===== src/rtl/coffee_pkg.sv =====
// Shared types and constants for the coffee dispenser: FSM state encoding,
// default stage lengths and the counter width used by timers and cup_count.
package coffee_pkg;

  localparam int CNT_W        = 16;
  localparam int HEAT_CYC_DEF = 20;
  localparam int BREW_CYC_DEF = 30;
  localparam int POUR_CYC_DEF = 10;

  typedef enum logic [2:0] {
    ST_IDLE  = 3'd0,
    ST_HEAT  = 3'd1,
    ST_BREW  = 3'd2,
    ST_POUR  = 3'd3,
    ST_DONE  = 3'd4,
    ST_ABORT = 3'd5
  } state_e;

endpackage


===== src/rtl/coffee_dispenser_stage_timer.sv =====
// Load/decrement down-counter shared by all dispenser stages; done is high
// during the last cycle of a loaded interval.
module stage_timer
  import coffee_pkg::*;
(
  input  logic             clk,
  input  logic             reset,
  input  logic             load,
  input  logic [CNT_W-1:0] load_val,
  output logic             done
);

  logic [CNT_W-1:0] count_q;
  logic [CNT_W-1:0] count_d;

  // Next count: reload wins, otherwise count down and park at zero.
  always_comb begin
    count_d = count_q;
    if (load) begin
      count_d = load_val;
    end else if (count_q != {CNT_W{1'b0}}) begin
      count_d = count_q - CNT_W'(1);
    end else begin
      count_d = count_q;
    end
  end

  // Counter register.
  always_ff @(posedge clk) begin
    if (reset) begin
      count_q <= {CNT_W{1'b0}};
    end else begin
      count_q <= count_d;
    end
  end

  assign done = (count_q == CNT_W'(1));

endmodule


===== src/rtl/coffee_dispenser.sv =====
// Coffee dispenser sequencer: IDLE -> HEAT -> BREW -> POUR -> DONE on a coffee_make
// rising edge. Define DISPENSER_CUP_CHECK_EN to abort on a missing cup.
module coffee_dispenser #(
  parameter int HEAT_CYC = coffee_pkg::HEAT_CYC_DEF,
  parameter int BREW_CYC = coffee_pkg::BREW_CYC_DEF,
  parameter int POUR_CYC = coffee_pkg::POUR_CYC_DEF
) (
  input  logic        clk,
  input  logic        reset,
  input  logic        coffee_make,
  input  logic        cup_present,
  output logic        coffee_out,
  output logic        busy,
  output logic        heater_on,
  output logic        pump_on,
  output logic        valve_on,
  output logic        fault,
  output logic [15:0] cup_count
);
  import coffee_pkg::*;

  state_e           state_q, state_d;
  logic             make_prev_q;
  logic             req;
  logic             cup_ok;
  logic             timer_load;
  logic [CNT_W-1:0] timer_val;
  logic             timer_done;
  logic             coffee_out_q, busy_q, heater_on_q, pump_on_q, valve_on_q;
  logic [CNT_W-1:0] cup_count_q, cup_count_d;

`ifdef DISPENSER_CUP_CHECK_EN
  logic fault_q, fault_d;
  assign cup_ok = cup_present;
`else
  logic unused_cup;
  assign unused_cup = cup_present;
  assign cup_ok     = 1'b1;
`endif

  assign req = coffee_make & ~make_prev_q & (state_q == ST_IDLE);

  // Next-state logic; a missing cup takes priority over stage completion.
  always_comb begin
    state_d = state_q;
    case (state_q)
      ST_IDLE: begin
        if (req) state_d = cup_ok ? ST_HEAT : ST_ABORT;
        else     state_d = ST_IDLE;
      end
      ST_HEAT: begin
        if (!cup_ok)         state_d = ST_ABORT;
        else if (timer_done) state_d = ST_BREW;
        else                 state_d = ST_HEAT;
      end
      ST_BREW: begin
        if (!cup_ok)         state_d = ST_ABORT;
        else if (timer_done) state_d = ST_POUR;
        else                 state_d = ST_BREW;
      end
      ST_POUR: begin
        if (!cup_ok)         state_d = ST_ABORT;
        else if (timer_done) state_d = ST_DONE;
        else                 state_d = ST_POUR;
      end
      ST_DONE:  state_d = ST_IDLE;
      ST_ABORT: state_d = ST_IDLE;
      default:  state_d = ST_IDLE;
    endcase
  end

  // Timer reloads on every state change so no partial count survives.
  always_comb begin
    timer_load = (state_d != state_q);
    case (state_d)
      ST_HEAT: timer_val = CNT_W'(HEAT_CYC);
      ST_BREW: timer_val = CNT_W'(BREW_CYC);
      ST_POUR: timer_val = CNT_W'(POUR_CYC);
      default: timer_val = {CNT_W{1'b0}};
    endcase
  end

  stage_timer u_timer (
    .clk      (clk),
    .reset    (reset),
    .load     (timer_load),
    .load_val (timer_val),
    .done     (timer_done)
  );

  // Saturating completed-dispense counter.
  always_comb begin
    cup_count_d = cup_count_q;
    if ((state_d == ST_DONE) && (cup_count_q != {CNT_W{1'b1}})) begin
      cup_count_d = cup_count_q + CNT_W'(1);
    end else begin
      cup_count_d = cup_count_q;
    end
  end

  // State, edge history and outputs registered from the next state.
  always_ff @(posedge clk) begin
    if (reset) begin
      state_q      <= ST_IDLE;
      make_prev_q  <= 1'b0;
      coffee_out_q <= 1'b0;
      busy_q       <= 1'b0;
      heater_on_q  <= 1'b0;
      pump_on_q    <= 1'b0;
      valve_on_q   <= 1'b0;
      cup_count_q  <= {CNT_W{1'b0}};
    end else begin
      state_q      <= state_d;
      make_prev_q  <= coffee_make;
      coffee_out_q <= (state_d == ST_DONE) || (state_d == ST_ABORT);
      busy_q       <= (state_d != ST_IDLE);
      heater_on_q  <= (state_d == ST_HEAT);
      pump_on_q    <= (state_d == ST_BREW);
      valve_on_q   <= (state_d == ST_POUR);
      cup_count_q  <= cup_count_d;
    end
  end

`ifdef DISPENSER_CUP_CHECK_EN
  // Sticky fault: set on abort, cleared when a request is accepted into HEAT.
  always_comb begin
    fault_d = fault_q;
    if (state_d == ST_ABORT) begin
      fault_d = 1'b1;
    end else if ((state_q == ST_IDLE) && (state_d == ST_HEAT)) begin
      fault_d = 1'b0;
    end else begin
      fault_d = fault_q;
    end
  end

  // Fault register.
  always_ff @(posedge clk) begin
    if (reset) fault_q <= 1'b0;
    else       fault_q <= fault_d;
  end

  assign fault = fault_q;
`else
  assign fault = 1'b0;
`endif

  assign coffee_out = coffee_out_q;
  assign busy       = busy_q;
  assign heater_on  = heater_on_q;
  assign pump_on    = pump_on_q;
  assign valve_on   = valve_on_q;
  assign cup_count  = cup_count_q;

endmodule


===== config.mk =====
export PLATFORM = ihp-sg13g2
export DESIGN_NAME = coffee_dispenser
export DESIGN_NICKNAME = d
export VERILOG_FILES = /design/src/rtl/coffee_pkg.sv /design/src/rtl/coffee_dispenser_stage_timer.sv /design/src/rtl/coffee_dispenser.sv
export SDC_FILE = /design/constraint.sdc
export NUM_CORES = 1
export LEC_CHECK = 0
export BUFFER_PORTS_ARGS = -buffer_cell sg13g2_buf_2
export CORE_UTILIZATION = 35
export CTS_CLUSTER_SIZE = 5
export DETAILED_ROUTE_END_ITERATION = 10
export SETUP_SLACK_MARGIN = 0.15
export SYNTH_ARGS = -nofsm -noshare
export SYNTH_HDL_FRONTEND = slang
export SYNTH_SLANG_ARGS = --single-unit

===== constraint.sdc =====
create_clock -name clk -period 1.7 [get_ports clk]
set_input_delay 0.255 -clock clk [delete_from_list [all_inputs] [get_ports clk]]
set_output_delay 0.255 -clock clk [all_outputs]
set_load 0.02 [all_outputs]

===== ihp-sg13g2_excerpts/config.mk =====
# Some lines of ihp-sg13g2/config.mk
# A value set with ?= is a default, which the design's own settings replace.
export DONT_USE_CELLS += \
sg13g2_lgcp_1 \
sg13g2_sighold \
sg13g2_slgcp_1 \
sg13g2_dfrbp_2
export CORE_MARGIN ?= 17.5
export PLACE_DENSITY ?= 0.65
export MIN_ROUTING_LAYER    ?= Metal2
export MAX_ROUTING_LAYER    ?= Metal5

===== ihp-sg13g2_excerpts/tech.lef =====
# Some lines of ihp-sg13g2/lef/sg13g2_tech.lef
LAYER Metal1
  TYPE ROUTING ;
  DIRECTION HORIZONTAL ;
  PITCH 0.42 ;
  WIDTH 0.16 ;
END Metal1
LAYER Metal2
  TYPE ROUTING ;
  DIRECTION VERTICAL ;
  PITCH 0.48 ;
  WIDTH 0.20 ;
END Metal2
LAYER Metal3
  TYPE ROUTING ;
  DIRECTION HORIZONTAL ;
  PITCH 0.42 ;
  WIDTH 0.20 ;
END Metal3
LAYER Metal4
  TYPE ROUTING ;
  DIRECTION VERTICAL ;
  PITCH 0.48 ;
  WIDTH 0.20 ;
END Metal4
LAYER Metal5
  TYPE ROUTING ;
  DIRECTION HORIZONTAL ;
  PITCH 0.42 ;
  WIDTH 0.20 ;
END Metal5
# Some lines of ihp-sg13g2/lef/sg13g2_stdcell.lef
SITE CoreSite
  CLASS CORE ;
  SIZE 0.48 BY 3.78 ;
END CoreSite

===== ihp-sg13g2_excerpts/setRC.tcl =====
# Some lines of ihp-sg13g2/setRC.tcl
# kohm/um and pF/um, for estimates until the routed wires are extracted.
set_layer_rc -layer Metal2 -resistance 2.53519E-03 -capacitance 1.69121E-04
set_layer_rc -layer Metal3 -resistance 1.54329E-03 -capacitance 1.82832E-04
set_layer_rc -layer Metal4 -resistance 6.31424E-04 -capacitance 1.66454E-04
set_layer_rc -layer Metal5 -resistance 6.84051E-04 -capacitance 8.57431E-05
set_wire_rc -signal -resistance 2.07259E-03 -capacitance 1.73072E-04
set_wire_rc -clock -resistance 2.48603E-03 -capacitance 1.44812E-04

===== ihp-sg13g2_excerpts/cells.lib =====
/* Parts of the Liberty data used for synthesis and timing (excerpt, values as in the source).
   Cells: for some kinds of gate, the type with the most total area after synthesis of the first
   run. Some cells of the worst setup path after layout of the first run are included. Delay tables
   are given for some arcs of that path, cut to the rows and columns near its slews and loads. Of an
   arc's conditions, only those that set its delay on the path are kept. The other tables are
   samples, cut to their first index points. Other cells, attributes and tables are omitted. */
/* ihp-sg13g2/lib/sg13g2_stdcell_typ_1p20V_25C.lib */
library (sg13g2_stdcell_typ_1p20V_25C) {
  delay_model : table_lookup;
  capacitive_load_unit (1,pf);
  leakage_power_unit : "1pW";
  time_unit : "1ns";
  voltage_unit : "1V";
  nom_temperature : 25;
  nom_voltage : 1.2;
  operating_conditions (sg13g2_stdcell_typ_1p20V_25C) {
    process : 1;
    temperature : 25;
    voltage : 1.2;
  }
  power_lut_template (POWER_7x7ds1) {
    variable_1 : input_transition_time;
    variable_2 : total_output_net_capacitance;
  }
  lu_table_template (TIMING_DELAY_7x7ds1) {
    variable_1 : input_net_transition;
    variable_2 : total_output_net_capacitance;
  }
  power_lut_template (passive_POWER_7x1ds1) {
    variable_1 : input_transition_time;
  }
  cell (sg13g2_buf_4) {
    area : 14.5152;
    pin (X) {
      direction : "output";
      function : "A";
      timing () {
        related_pin : "A";
        timing_sense : positive_unate;
        timing_type : combinational;
        cell_fall (TIMING_DELAY_7x7ds1) {
          index_1 ("0.0966, 0.174");
          index_2 ("0.001, 0.0936, 0.156");
          values ( \
            "0.0998451, 0.165055, 0.200625", \
            "0.124525, 0.191821, 0.227359" \
          );
        }
      }
    }
    pin (A) {
      direction : "input";
      capacitance : 0.00370215;
    }
  }
  cell (sg13g2_dfrbpq_1) {
    area : 48.9888;
    cell_leakage_power : 510.516;
    pin (Q) {
      direction : "output";
      function : "IQ";
      timing () {
        related_pin : "CLK";
        timing_sense : non_unate;
        timing_type : rising_edge;
        cell_fall (TIMING_DELAY_7x7ds1) {
          index_1 ("0.0186, 0.0966");
          index_2 ("0.001, 0.0234");
          values ( \
            "0.154285, 0.209118", \
            "0.191894, 0.246853" \
          );
        }
      }
    }
    pin (CLK) {
      direction : "input";
      capacitance : 0.00276968;
      internal_power () {
        rise_power (passive_POWER_7x1ds1) {
          index_1 ("0.0186, 0.0966, 0.174");
          values ( \
            "0.0110468, 0.0106605, 0.0106869" \
          );
        }
      }
    }
    pin (D) {
      direction : "input";
      capacitance : 0.00141962;
    }
    pin (RESET_B) {
      direction : "input";
      capacitance : 0.00508666;
    }
    ff (IQ,IQN) {
      clear : "RESET_B'";
      clocked_on : "CLK";
      next_state : "D";
    }
  }
  cell (sg13g2_mux2_1) {
    area : 18.144;
    cell_leakage_power : 246.339;
    pin (X) {
      direction : "output";
      function : "(!S*A0)+(S*A1)";
      timing () {
        related_pin : "S";
        timing_sense : negative_unate;
        timing_type : combinational;
        when : "(A0 * !A1)";
        cell_fall (TIMING_DELAY_7x7ds1) {
          index_1 ("0.0186, 0.0966, 0.174");
          index_2 ("0.001, 0.0234, 0.039");
          values ( \
            "0.138607, 0.204684, 0.240811", \
            "0.171992, 0.237997, 0.274246", \
            "0.193266, 0.259153, 0.295551" \
          );
        }
      }
    }
    pin (A0) {
      direction : "input";
      capacitance : 0.00278055;
    }
    pin (A1) {
      direction : "input";
      capacitance : 0.00288461;
    }
    pin (S) {
      direction : "input";
      capacitance : 0.00505031;
    }
  }
  cell (sg13g2_nand4_1) {
    area : 10.8864;
    pin (Y) {
      direction : "output";
      function : "!(A*B*C*D)";
      timing () {
        related_pin : "D";
        timing_sense : negative_unate;
        timing_type : combinational;
        cell_fall (TIMING_DELAY_7x7ds1) {
          index_1 ("0.174, 0.3294");
          index_2 ("0.001, 0.0234");
          values ( \
            "0.1265, 0.313436", \
            "0.15249, 0.354015" \
          );
        }
      }
    }
    pin (A) {
      direction : "input";
      capacitance : 0.00287103;
    }
    pin (B) {
      direction : "input";
      capacitance : 0.00301034;
    }
    pin (C) {
      direction : "input";
      capacitance : 0.00302907;
    }
    pin (D) {
      direction : "input";
      capacitance : 0.00299934;
    }
  }
  cell (sg13g2_nor2_1) {
    area : 7.2576;
    cell_leakage_power : 82.9235;
    pin (Y) {
      direction : "output";
      function : "!(A+B)";
      internal_power () {
        related_pin : "B";
        rise_power (POWER_7x7ds1) {
          index_1 ("0.0186, 0.0966");
          index_2 ("0.001, 0.0234, 0.039");
          values ( \
            "0.00214703, 0.00254861, 0.00255102", \
            "0.00206685, 0.00230515, 0.00233929" \
          );
        }
      }
    }
    pin (A) {
      direction : "input";
      capacitance : 0.00304068;
    }
    pin (B) {
      direction : "input";
      capacitance : 0.00291906;
    }
  }
  cell (sg13g2_nor3_1) {
    area : 9.072;
    pin (Y) {
      direction : "output";
      function : "!(A+B+C)";
      timing () {
        related_pin : "B";
        timing_sense : negative_unate;
        timing_type : combinational;
        cell_rise (TIMING_DELAY_7x7ds1) {
          index_1 ("0.0186, 0.0966");
          index_2 ("0.001, 0.0234, 0.039");
          values ( \
            "0.0713288, 0.270165, 0.406929", \
            "0.0964829, 0.298894, 0.436026" \
          );
        }
      }
    }
    pin (A) {
      direction : "input";
      capacitance : 0.00301098;
    }
    pin (B) {
      direction : "input";
      capacitance : 0.00302226;
    }
    pin (C) {
      direction : "input";
      capacitance : 0.00289876;
    }
  }
  cell (sg13g2_nor4_2) {
    area : 21.7728;
    pin (Y) {
      direction : "output";
      function : "!(A+B+C+D)";
      timing () {
        related_pin : "A";
        timing_sense : negative_unate;
        timing_type : combinational;
        cell_rise (TIMING_DELAY_7x7ds1) {
          index_1 ("0.0186, 0.0966");
          index_2 ("0.001, 0.0468");
          values ( \
            "0.111204, 0.386114", \
            "0.13666, 0.41212" \
          );
        }
      }
    }
    pin (A) {
      direction : "input";
      capacitance : 0.00575888;
    }
    pin (B) {
      direction : "input";
      capacitance : 0.00571716;
    }
    pin (C) {
      direction : "input";
      capacitance : 0.00567206;
    }
    pin (D) {
      direction : "input";
      capacitance : 0.00553397;
    }
  }
  cell (sg13g2_or3_2) {
    area : 14.5152;
    pin (X) {
      direction : "output";
      function : "(A+B+C)";
      timing () {
        related_pin : "A";
        timing_sense : positive_unate;
        timing_type : combinational;
        cell_fall (TIMING_DELAY_7x7ds1) {
          index_1 ("0.0186, 0.0966, 0.174");
          index_2 ("0.001, 0.0468");
          values ( \
            "0.167108, 0.257825", \
            "0.194383, 0.285691", \
            "0.214708, 0.30635" \
          );
        }
      }
    }
    pin (A) {
      direction : "input";
      capacitance : 0.00258569;
    }
    pin (B) {
      direction : "input";
      capacitance : 0.00252154;
    }
    pin (C) {
      direction : "input";
      capacitance : 0.00239671;
    }
  }
}

* Word-level counts from Yosys, hierarchy flattened
Cells that the tools add are included.
** Storage, ports and cells
- Word-level logic and storage cells :: 39
- Latch bits :: 0
- Memories kept :: 0
- Input port bits :: 4
- Memory bits (writable) :: 0
- ROM bits :: 0
- Flip-flop bits (word level) :: 41
** Operators by class
- Multiply operators :: 0
- Muxes and demuxes :: 8
- Reduce and logical (&&, ||, !) cells :: 6
- $add $sub $neg :: 2
- Divide/modulo/power cells :: 0
- Order comparisons :: 0
- Bitwise operators :: 3
- Equal/unequal tests :: 11
- Shift-type cells :: 0
** Operator list (count)
- 2-to-1 mux 16 bit :: 2
- adder 16 x 1 -> 16 bit (second input constant) :: 1
- equality test 16 x 1 -> 1 bit (second input constant) :: 1
- != test 16 bit (second input constant) :: 1
- nonzero test 16 bit :: 1
- subtractor 16 x 1 -> 16 bit (second input constant) :: 1
- case mux 5 bit (3 select lines) :: 1
- equality test 3 x 2 -> 1 bit (second input constant) :: 4
- case mux 3 bit (4 select lines) :: 1
- equality test 3 x 1 -> 1 bit (second input constant) :: 2
- equality test 3 bit (second input constant) :: 2
- logical NOT 3 bit :: 1
- 2-to-1 mux 3 bit :: 1
- != test 3 bit :: 1
- nonzero test 3 bit :: 1
- AND 1 bit :: 2
- 2-to-1 mux 1 bit :: 2
- 2-to-1 mux 2 bit :: 1
- nonzero test 2 bit :: 1
- logical AND 1 bit :: 1
- logical OR 1 bit :: 1
- NOT 1 bit :: 1

* Depth between registers and ports, before layout
Gate-level depths: netlist of the first run.
- Depth after elaboration :: 8
- Mapped depth :: 7
- Mapped depth without buffers :: 5

* Modules after synthesis
Synthesis of the first run repeated with hierarchy kept, for this count alone.
** Unflattened totals
- Cells, all modules :: 279
- Area total of the unflattened synthesis :: 4260.2 um^2
** Modules (own cells, without submodules)
- coffee_dispenser :: cells an instance 148, times used 1, area each 2385.9 um^2
- stage_timer :: cells an instance 131, times used 1, area each 1874.3 um^2

* Least setup slack after synthesis of the first run
No wires, ideal clock.
- Path type :: flip-flop to flip-flop
- Start :: register u_timer.count_q[5]
- End :: register cup_count_q[5], in the netlist cup_count[5]
- Slack :: 0.332 ns
- Data arrival time :: 1.246 ns
- Path buffers :: 2
- Stages on the path, launching flop included :: 8
- Clock period less this slack :: 1.368 ns
- Cells stage by stage :: dfrbpq_1 -> nor4_2 -> nand4_1 -> buf_4 -> or3_2 -> buf_4 -> nor4_1 -> mux2_1
** Between the ends
- Longest elaborated chain between the ends :: 5
- Elaborated cells between the ends (all ways) :: 7
** RTL lines
- start, declared :: line coffee_dispenser_stage_timer.sv:13 : logic [CNT_W-1:0] count_q;
- start signal, assigned :: line coffee_dispenser_stage_timer.sv:31 : count_q <= {CNT_W{1'b0}};
- start signal, assigned :: line coffee_dispenser_stage_timer.sv:33 : count_q <= count_d;
- equality test 16 x 1 -> 1 bit * :: line coffee_dispenser_stage_timer.sv:37 : assign done = (count_q == CNT_W'(1));
- 2-to-1 mux 3 bit, or another cell as far along :: line coffee_dispenser.sv:63 : else if (timer_done) state_d = ST_DONE;
- case mux 3 bit (4 select lines) * :: line coffee_dispenser.sv:46 : case (state_q)
- equality test 3 bit * :: line coffee_dispenser.sv:94 : if ((state_d == ST_DONE) && (cup_count_q != {CNT_W{1'b1}})) begin
- logical AND 1 bit * :: line coffee_dispenser.sv:94
- end signal, assigned :: line coffee_dispenser.sv:111 : cup_count_q <= {CNT_W{1'b0}};
- end signal, assigned :: line coffee_dispenser.sv:120 : cup_count_q <= cup_count_d;
- end, declared :: line coffee_dispenser.sv:30 : logic [CNT_W-1:0] cup_count_q, cup_count_d;
Every way passes the cells marked *; elsewhere a longest branch is shown, timed or not.
A chain may end at the register's enable or synchronous reset.

* Final worst setup path of the first run
- Start :: register u_timer.count_q[4]
- End :: register cup_count_q[1], in the netlist cup_count[1]
The elaborated chain is that of the path after synthesis.

* Cells and area after synthesis of the first run, for the excerpt's cell types
** Instances and area
- dfrbpq_1 :: count 40, total area 1959.6 um^2
- nor2_1 :: count 32, total area 232.2 um^2
- nor3_1 :: count 21, total area 190.5 um^2
- mux2_1 :: count 10, total area 181.4 um^2
- nor4_2 :: count 3, total area 65.3 um^2
- nand4_1 :: count 5, total area 54.4 um^2
- buf_4 :: count 2, total area 29.0 um^2
- or3_2 :: count 2, total area 29.0 um^2
- types not in the excerpt (24) :: count 121, total area 1217.5 um^2
- all cells :: count 236, total area 3959.0 um^2

* Slew, load and delay along the final worst setup path of the first run
Extracted parasitics: loads include the wires, and delays are computed at the effective capacitance, not at the whole load.
** Launch
- Path type :: flip-flop to flip-flop
- Clock arrival at the launching flip-flop :: 0.2286 ns
** Arc by arc
- dfrbpq_1 :: timing arc CLK->Q, edges rise->fall, input wire delay 0.0000 ns, slew at the input 0.0459 ns, fanout 3, load 0.0143 pF, cell delay 0.2000 ns, output arrival 0.4286 ns
- nor4_2 :: timing arc A->Y, edges fall->rise, input wire delay 0.0002 ns, slew at the input 0.0521 ns, fanout 4, load 0.0144 pF, cell delay 0.2025 ns, output arrival 0.6312 ns
- nand4_1 :: timing arc D->Y, edges rise->fall, input wire delay 0.0002 ns, slew at the input 0.1776 ns, fanout 1, load 0.0041 pF, cell delay 0.1532 ns, output arrival 0.7846 ns
- buf_4 :: timing arc A->X, edges fall->fall, input wire delay 0.0000 ns, slew at the input 0.0978 ns, fanout 3, load 0.0190 pF, cell delay 0.1128 ns, output arrival 0.8974 ns
- or3_2 :: timing arc A->X, edges fall->fall, input wire delay 0.0003 ns, slew at the input 0.0310 ns, fanout 7, load 0.0312 pF, cell delay 0.2311 ns, output arrival 1.1288 ns
- buf_1 :: timing arc A->X, edges fall->fall, input wire delay 0.0004 ns, slew at the input 0.0864 ns, fanout 4, load 0.0203 pF, cell delay 0.1297 ns, output arrival 1.2589 ns
- nor3_1 :: timing arc B->Y, edges fall->rise, input wire delay 0.0002 ns, slew at the input 0.0717 ns, fanout 1, load 0.0056 pF, cell delay 0.1300 ns, output arrival 1.3891 ns
- mux2_1 :: timing arc S->X, edges rise->fall, input wire delay 0.0000 ns, slew at the input 0.1168 ns, fanout 1, load 0.0021 pF, cell delay 0.1809 ns, output arrival 1.5700 ns
** End of the path
- Data arrival time :: 1.5700 ns
- Required time :: 1.8107 ns
- Slack :: 0.2406 ns

==> flow_metrics.py, run 1 <==
metrics = {
    "clocking": {
        "cts-buffers-inserted": 9,
        "cts.sinks": 40,
        "clk_path_buf_depth": 2,
        "cts_root_buf": "buf_4",
        "tritoncts": "built",
        "path_clk_slew_ns": 0.05,
        "htree_levels": 3,
        "clk_latency_ns": 0.23,
    },
    "setup_path": {
        "reg2reg_slack_ns": 0.24,
        "cp_cell_sequence": "nor4_2 > nand4_1 > buf_4 > or3_2 > buf_1 > nor3_1 > mux2_1",
        "worstPathArrival_ns": 1.57,
        "critPathMaxFanout": 7,
        "start_kind": "register",
        "worstPathRequired_ns": 1.81,
        "crit_type": "register to register",
        "reg2reg_to": "cup_count[1]",
        "crit_path_end_kind": "register",
        "cp_slowest_stage_delay_ns": 0.23,
        "reg2reg_depth": 7,
        "slowest_stage": "or3_2",
        "r2r-start": "u_timer.count_q[4]",
    },
    "detailed_routing": {
        "wl_per_cell_um": 19.4,
        "drt-total-wl_um": 6060,
        "dr.first_iter.drc_count": 112,
        "ant_nets": 0,
        "drt_pre_antenna_iters": 5,
        "drt-vias-per-instance": 5.51,
        "route.detailed.drc": 0,
        "route.vias.total": 1720,
    },
    "global_route": {
        "antenna_found_initial": 0,
        "grt_util_all_layers_pct": 4.33,
        "grt_max_degree": 9,
        "grt_overflow": 0,
        "grt_pass1_wl_um": 9710,
        "grt_pass1_vias": 1651,
    },
    "synth": {
        "postSynthAreaPerCell_um2": 16.8,
        "yosysTopAreaCellShare_pct": 49.5,
        "synth.largest_area_cell": "dfrbpq_1",
        "ys_warn_count": 1,
        "synth_cell_types": 32,
        "synth-seq-area-share_pct": 49.5,
        "ys_ff_latch": 40,
        "yosys-top-cells-area": "dfrbpq_1, nor2_1, nor3_1, mux2_1, a21oi_1",
        "synth_area_mm2": 0.00396,
        "synthCells": 236,
    },
    "timing": {
        "hold_violations": 0,
        "drv_fanout": 0,
        "setup_viol": 0,
        "worst_pin_slew_ns": 0.313,
        "fmax_mhz": 685,
        "min_period_over_period_pct": 85.8,
        "period_needed_ns": 1.46,
        "fin_skew_ns": 0.00727,
        "rsz0062_at_grt": "false",
        "finalSetupTns_ns": 0,
        "relSlewSlack_pct": 87.5,
        "drv_slew": 0,
    },
    "hold_path": {
        "hold_class": "input pin to register",
        "hold_start": "reset",
        "holdPathEnd": "make_prev_q",
        "hold_depth": 2,
    },
    "power": {
        "cellPowerDensity_mw_per_mm2": 500,
        "p_leak_uw": 0.406,
        "peakVddDrop_mv": 3.26,
    },
    "layout": {
        "insertedDiodeCount": 0,
        "drive_gt1_share_pct": 14.7,
        "area_growth_pct": 15.3,
        "stdcell_area_mm2": 0.00457,
        "fin_nets": 318,
        "most-common-layout-cells": "dfrbpq_1, tiehi, nor2_1, buf_2",
    },
    "die": {
        "placement_rows": 27,
        "core_region_area_mm2": 0.0108,
        "nWellTaps": 0,
        "start_util_pct": 36.6,
        "num_io_pins": 26,
        "die_w_um": 141,
        "chipHeight_um": 141,
        "die_area_mm2": 0.0200,
    },
    "placed_design": {
        "io_buffer_count": 23,
        "postPlaceCellArea_mm2": 0.00437,
        "dpl.hpwl_um": 4560,
        "gp_congestion": 0.481,
    },
    "outcome": {
        "status": "completed",
    },
    "flow_run": {
        "drv_cap": 0,
    },
}
## state kept, by name, summed over array words and instances (netlist names)
| name | flops |
|---|---|
| busy | 1 |
| cup_count | 16 |
| heater_on | 1 |
| make_prev_q | 1 |
| pump_on | 1 |
| state_q | 3 |
| u_timer.count_q | 16 |
| valve_on | 1 |
## cells in the mapped netlist, drive strengths merged
| cell | n |
|---|---|
| nand2b | 9 |
| nand4 | 5 |
| a221oi | 1 |
| xnor2 | 4 |
| nor3 | 22 |
| nand2 | 12 |
| nand3b | 3 |
| xor2 | 3 |
| a21oi | 19 |
| or2 | 4 |
| o21ai | 12 |
| or3 | 4 |
| and3 | 4 |
| nor2 | 32 |
| inv | 7 |
| tielo | 1 |
| and4 | 4 |
| nor4 | 8 |
| dfrbpq | 40 |
| mux2 | 10 |
| buf | 10 |
| and2 | 5 |
| nor2b | 11 |
| nand3 | 5 |
| tiehi | 1 |
## worst max path at each step
stage	to	startpoint	depth (start not counted)	slack [ns]
after floorplan	cup_count[5]	u_timer.count_q[5]	7	0.33
after global placement	cup_count[1]	u_timer.count_q[5]	6	0.17
after detailed placement	cup_count[2]	u_timer.count_q[8]	6	0.14
after CTS	cup_count[2]	u_timer.count_q[5]	7	0.22
after global routing	cup_count[1]	u_timer.count_q[4]	7	0.14
final	cup_count[1]	u_timer.count_q[4]	7	0.24
## timing repair
| action | in CTS | in global routing |
|---|---|---|
| setup buffers | 1 | 4 |
| hold endpoints to repair | 0 | 0 |
| pin swaps | 1 | 3 |
| hold buffers | 0 | 0 |
| gates resized for setup | 0 | 4 |
| endpoints found under the setup margin | 9 | 14 |
## logic make-up (layout without fill, tap and decap cells)
group,count (synthesis),in the layout,synth area share (%)
simple gates,128,128,30.7
mux,10,10,4.58
flops,40,40,49.5
compound gates,32,32,7.47
buf+inv,17,54,4.81
other cells,2,41,0.367
xor+xnor,7,7,2.57
## critical path, delay by kind of cell, from the launching register on
family	cells	cell delay [ns]
buffers and inverters	2	0.24
DFF	1	0.20
and+or+nand+nor	4	0.71
muxes	1	0.18
## layout make-up
type	count	area, um2
inverters	7	38.1
fillers	673	6260
multi-input cells	177	1810
flip-flops and latches	40	1960
clock buffers	9	131
tie cells	41	298
repair buffers	38	327
## metal layers
metal | vias up | global-route usage, % | wire length [um]
Metal1 | 961 | - | -
Metal2 | 736 | 11.3 | 3530
Metal3 | 23 | 6.60 | 2450
Metal4 | 0 | 0 | 72
Metal5 | - | 0 | 0
## stage by stage
stage               setup slack (ns)  std cells  hold slack [ns]  power, uW  utilization, %
floorplan                      0.332        275            0.276       1780               -
global placement               0.171        298            0.290       1840            40.4
detailed placement             0.143        298            0.294       1850            40.4
CTS                            0.220        308            0.183       2280            41.7
global route                   0.138        312            0.174       2390            42.2
finish                         0.241        312            0.191       2280            42.2
## where the power goes
| group | switching (uW) | internal [uW] |
|---|---|---|
| Sequential | 50.5 | 1370 |
| Clock | 211 | 194 |
| Combinational | 273 | 183 |
| Total | 535 | 1750 |
No activity file was read; power rests on OpenSTA's default activity.
==> run 2, diff against run 1 <==
--- a/config.mk
+++ b/config.mk
@@ -6,9 +6,12 @@
 export NUM_CORES = 1
 export LEC_CHECK = 0
 export BUFFER_PORTS_ARGS = -buffer_cell sg13g2_buf_2
+export CELL_PAD_IN_SITES_DETAIL_PLACEMENT = 1
+export CELL_PAD_IN_SITES_GLOBAL_PLACEMENT = 1
 export CORE_UTILIZATION = 35
 export CTS_CLUSTER_SIZE = 5
 export DETAILED_ROUTE_END_ITERATION = 10
+export PLACE_DENSITY_LB_ADDON = 0.1
 export SETUP_SLACK_MARGIN = 0.15
 export SYNTH_ARGS = -nofsm -noshare
 export SYNTH_HDL_FRONTEND = slang
==> run 2 against run 1 <==
Net effect: power fell by 0.20%; clock skew fell by 0.0014 ns; highest routed layer unchanged; setup slack improved by 0.011 ns; largest cell class unchanged.
==> flow_metrics.py, run 2 (synthesized netlist as in run 1, its figures left out) <==
metrics = {
    "outcome": {
        "status": "completed",
    },
    "timing": {
        "fmax_mhz": 691,
        "drv_fanout": 0,
        "relSlewSlack_pct": 88.9,
        "finalSetupTns_ns": 0,
        "hold_violations": 0,
        "rsz0062_at_grt": "true",
        "setup_viol": 0,
        "drv_slew": 0,
        "min_period_over_period_pct": 85.2,
        "fin_skew_ns": 0.00587,
        "period_needed_ns": 1.45,
        "worst_pin_slew_ns": 0.279,
    },
    "setup_path": {
        "start_kind": "register",
        "crit_type": "register to register",
        "cp_cell_sequence": "nor4_2 > nand4_1 > buf_2 > or3_2 > buf_2 > nor3_1 > mux2_1",
        "cp_slowest_stage_delay_ns": 0.21,
        "worstPathArrival_ns": 1.56,
        "critPathMaxFanout": 6,
        "crit_top_cell": "buf_2",
        "slowest_stage": "dfrbpq_1",
        "reg2reg_slack_ns": 0.25,
        "worstPathRequired_ns": 1.81,
        "crit_path_end_kind": "register",
    },
    "die": {
        "placement_rows": 27,
        "start_util_pct": 36.6,
        "num_io_pins": 26,
        "chipHeight_um": 141,
        "die_w_um": 141,
        "core_region_area_mm2": 0.0108,
        "nWellTaps": 0,
        "die_area_mm2": 0.0200,
    },
    "layout": {
        "fin_nets": 320,
        "insertedDiodeCount": 0,
        "drive_gt1_share_pct": 15.6,
        "area_growth_pct": 16.1,
        "fillers": 765,
        "multiInputGateArea_mm2": 0.00183,
        "most-common-layout-cells": "dfrbpq_1, tiehi, nor2_1, buf_2, a21oi_1",
        "seq_area_mm2": 0.00196,
        "final_cells": 314,
    },
    "global_route": {
        "grt_max_degree": 9,
        "antenna_found_initial": 0,
        "grt_util_all_layers_pct": 4.98,
        "grt_pass1_wl_um": 11100,
        "grt_pass1_vias": 1867,
        "grt_overflow": 0,
    },
    "power": {
        "peakVddDrop_mv": 6.53,
        "cellPowerDensity_mw_per_mm2": 496,
        "p_leak_uw": 0.378,
    },
    "hold_path": {
        "hold_class": "input pin to register",
    },
    "detailed_routing": {
        "dr_wl_metal4_um": 23,
        "route.vias.total": 1717,
        "top_layer_used": "Metal4",
        "ant_nets": 0,
        "drt-vias-per-instance": 5.47,
        "wl_per_cell_um": 21.5,
        "wl_metal2_um": 3690,
        "dr.first_iter.drc_count": 114,
        "drt-total-wl_um": 6740,
        "wl_metal3_um": 3020,
        "route.detailed.drc": 0,
        "drt_pre_antenna_iters": 3,
    },
    "clocking": {
        "htree_levels": 3,
        "cts_root_buf": "buf_4",
        "postCtsHoldBufs": 0,
        "tritoncts": "built",
        "path_clk_slew_ns": 0.05,
        "clk_path_buf_depth": 2,
        "cts-buffers-inserted": 9,
        "clk_latency_ns": 0.23,
        "cts.sinks": 40,
    },
    "flow_run": {
        "drv_cap": 0,
    },
    "placed_design": {
        "placedCellCount": 303,
        "io_buffer_count": 23,
        "dpl.hpwl_um": 5200,
        "gp_congestion": 0.474,
    },
}
run 2: where the power goes:
group	total [uW]	switching [uW]	internal [uW]
clock network	408	214	194
registers	1420	51.8	1370
logic	448	275	173
run 2: path summary, 6_finish.rpt:
kind	depth (start not counted)	to	start
setup / recovery	7	cup_count[2]	u_timer.count_q[4]
hold reg to reg	2	u_timer.count_q[7]	u_timer.count_q[7]
hold / removal	2	make_prev_q	coffee_make
setup reg to reg	7	cup_count[2]	u_timer.count_q[4]
run 2: cell type report:
type                            instances  area share (%)
Clock buffer                            9            2.84
Timing Repair Buffer                   40            7.34
Sequential cell                        40            42.6
Inverter                                7           0.829
Multi-Input combinational cell        177            39.9
Tie cell                               41            6.47
run 2: timing repair:
| action | CTS | global route |
|---|---|---|
| resized for setup | 0 | 6 |
| setup endpoints to repair | 0 | 19 |
| setup buffers | 0 | 2 |
run 2: metrics by stage:
| stage | power, uW | setup slack (ns) | hold WS (ns) | cell area [um2] | util [%] |
|---|---|---|---|---|---|
| after floorplan | 1780 | 0.332 | 0.276 | 4240 | - |
| after global placement | 1870 | 0.176 | 0.299 | 4410 | 40.7 |
| after global routing | 2420 | 0.142 | 0.175 | 4600 | 42.5 |
| after detailed placement | 1880 | 0.176 | 0.303 | 4410 | 40.7 |
| after CTS | 2300 | 0.164 | 0.186 | 4540 | 41.9 |
| final | 2280 | 0.252 | 0.195 | 4600 | 42.5 |
run 2: worst max-delay path, delay by kind of cell (launching register included):
kind          cells  cell delay, ns
simple gates      4            0.69
buf+inv           2            0.25
flops             1            0.21
mux               1            0.18
run 2: layer usage:
| layer | global-route usage, % | vias up |
|---|---|---|
| Metal1 | - | 964 |
| Metal2 | 12.3 | 747 |
| Metal3 | 8.12 | 6 |
| Metal4 | 0 | 0 |
| Metal5 | 0 | - |
==> run 3, diff against run 2 <==
--- a/config.mk
+++ b/config.mk
@@ -8,6 +8,7 @@
 export BUFFER_PORTS_ARGS = -buffer_cell sg13g2_buf_2
 export CELL_PAD_IN_SITES_DETAIL_PLACEMENT = 1
 export CELL_PAD_IN_SITES_GLOBAL_PLACEMENT = 1
+export CORE_MARGIN = 22
 export CORE_UTILIZATION = 35
 export CTS_CLUSTER_SIZE = 5
 export DETAILED_ROUTE_END_ITERATION = 10
==> run 3 against run 2 <==
Net effect: setup slack got worse by 0.036 ns; clock power down 1%; global-route usage decreased by 0.67 points; die area rose by 13%; critical path type unchanged; critical endpoint is now cup_count[4].
==> flow_metrics.py, run 3 (synthesized netlist as in run 1, its figures left out) <==
metrics = {
    "layout": {
        "area_growth_pct": 16.2,
        "seq_area_mm2": 0.00196,
        "fillers": 778,
        "insertedDiodeCount": 0,
        "finish.utilization_pct": 42.5,
        "most-common-layout-cells": "dfrbpq_1, tiehi, nor2_1, buf_2",
        "drive_gt1_share_pct": 14.9,
        "multiInputGateArea_mm2": 0.00183,
        "fin_nets": 321,
    },
    "setup_path": {
        "critPathMaxFanout": 8,
        "crit_path_end_kind": "register",
        "worstPathArrival_ns": 1.60,
        "reg2reg_slack_ns": 0.22,
        "r2r-start": "u_timer.count_q[4]",
        "start_kind": "register",
        "reg2reg_depth": 7,
        "worstPathRequired_ns": 1.81,
        "crit_type": "register to register",
        "reg2reg_to": "cup_count[4]",
    },
    "die": {
        "start_util_pct": 36.6,
        "die_area_mm2": 0.0226,
        "num_io_pins": 26,
        "chipHeight_um": 150,
        "nWellTaps": 0,
        "placement_rows": 27,
        "die_w_um": 150,
        "core_region_area_mm2": 0.0108,
    },
    "global_route": {
        "grt_util_all_layers_pct": 4.31,
        "grt_overflow": 0,
        "grt_pass1_wl_um": 10700,
        "antenna_found_initial": 0,
        "grt_max_degree": 9,
        "grt_pass1_vias": 1804,
    },
    "clocking": {
        "htree_levels": 3,
        "cts.sinks": 40,
        "clk_path_buf_depth": 2,
        "cts_root_buf": "buf_4",
        "postCtsHoldBufs": 0,
        "cts-buffers-inserted": 9,
        "tritoncts": "built",
        "clk_latency_ns": 0.23,
        "path_clk_slew_ns": 0.04,
    },
    "hold_path": {
        "hold_class": "input pin to register",
        "holdPathEnd": "u_timer.count_q[3]",
        "hold_start": "reset",
        "hold_depth": 2,
    },
    "detailed_routing": {
        "drt-total-wl_um": 6780,
        "route.vias.total": 1730,
        "drt-vias-per-instance": 5.49,
        "drt_pre_antenna_iters": 4,
        "ant_nets": 0,
        "wl_per_cell_um": 21.5,
        "route.detailed.drc": 0,
        "dr.first_iter.drc_count": 57,
    },
    "timing": {
        "fmax_mhz": 674,
        "min_period_over_period_pct": 87.3,
        "fin_skew_ns": 0.00363,
        "finalSetupTns_ns": 0,
        "drv_fanout": 0,
        "drv_slew": 0,
        "rsz0062_at_grt": "false",
        "relSlewSlack_pct": 88.6,
        "setup_viol": 0,
        "hold_violations": 0,
        "worst_pin_slew_ns": 0.287,
        "period_needed_ns": 1.48,
    },
    "outcome": {
        "status": "completed",
    },
    "placed_design": {
        "gp_congestion": 0.492,
        "dpl.hpwl_um": 5200,
        "io_buffer_count": 23,
    },
    "flow_run": {
        "drv_cap": 0,
    },
    "power": {
        "p_leak_uw": 0.376,
        "peakVddDrop_mv": 4.25,
        "cellPowerDensity_mw_per_mm2": 496,
    },
}
[run 3: what timing repair did]
item | CTS | global route
setup buffers | 0 | 4
gates resized for setup | 0 | 4
setup endpoints to repair | 0 | 14
[run 3: metal layers]
| metal | global-route usage, % | share of wire, % | vias up | wire, um |
|---|---|---|---|---|
| Metal1 | - | - | 964 | - |
| Metal2 | 11.0 | 57 | 758 | 3830 |
| Metal3 | 6.76 | 43 | 8 | 2930 |
| Metal4 | 0 | 0.25 | 0 | 17 |
| Metal5 | 0 | 0 | - | 0 |
[run 3: power by group]
| part | switching [uW] | internal [uW] |
|---|---|---|
| Clock | 209 | 194 |
| Combinational | 276 | 177 |
| Sequential | 51.4 | 1370 |
[run 3: critical path, cell delays in order (launching register included)]
cell      delay, ns
dfrbpq_1       0.20
nor4_2         0.20
nand4_1        0.15
buf_1          0.12
or3_2          0.26
buf_1          0.12
nor3_1         0.13
mux2_1         0.18
[run 3: worst max-delay path by stage]
| stage | start | cells after the start | end | slack [ns] |
|---|---|---|---|---|
| after global placement | u_timer.count_q[5] | 7 | cup_count[14] | 0.19 |
| after detailed placement | u_timer.count_q[5] | 7 | cup_count[14] | 0.18 |
| after CTS | u_timer.count_q[5] | 7 | cup_count[14] | 0.16 |
| after floorplan | u_timer.count_q[5] | 7 | cup_count[5] | 0.33 |
| final | u_timer.count_q[4] | 7 | cup_count[4] | 0.22 |
| after global routing | u_timer.count_q[4] | 7 | cup_count[4] | 0.15 |
[run 3: final cells by class]
| type | count | share of cell area [%] |
|---|---|---|
| Inverter | 7 | 0.828 |
| Tie cell | 41 | 6.47 |
| Clock buffer | 9 | 2.84 |
| Timing Repair Buffer | 41 | 7.46 |
| Sequential cell | 40 | 42.6 |
| Multi-Input combinational cell | 177 | 39.8 |
[run 3: metrics by stage]
| step | hold slack [ns] | worst slack (ns) | std cells | instance area, um2 | total power [uW] |
|---|---|---|---|---|---|
| 2_1_floorplan | 0.276 | 0.332 | 275 | 4240 | 1780 |
| 3_3_place_gp | 0.300 | 0.187 | 302 | 4400 | 1870 |
| 3_5_place_dp | 0.302 | 0.180 | 302 | 4400 | 1870 |
| 4_1_cts | 0.176 | 0.155 | 311 | 4530 | 2290 |
| 5_1_grt | 0.162 | 0.154 | 315 | 4600 | 2410 |
| 6_report | 0.181 | 0.216 | 315 | 4600 | 2280 |
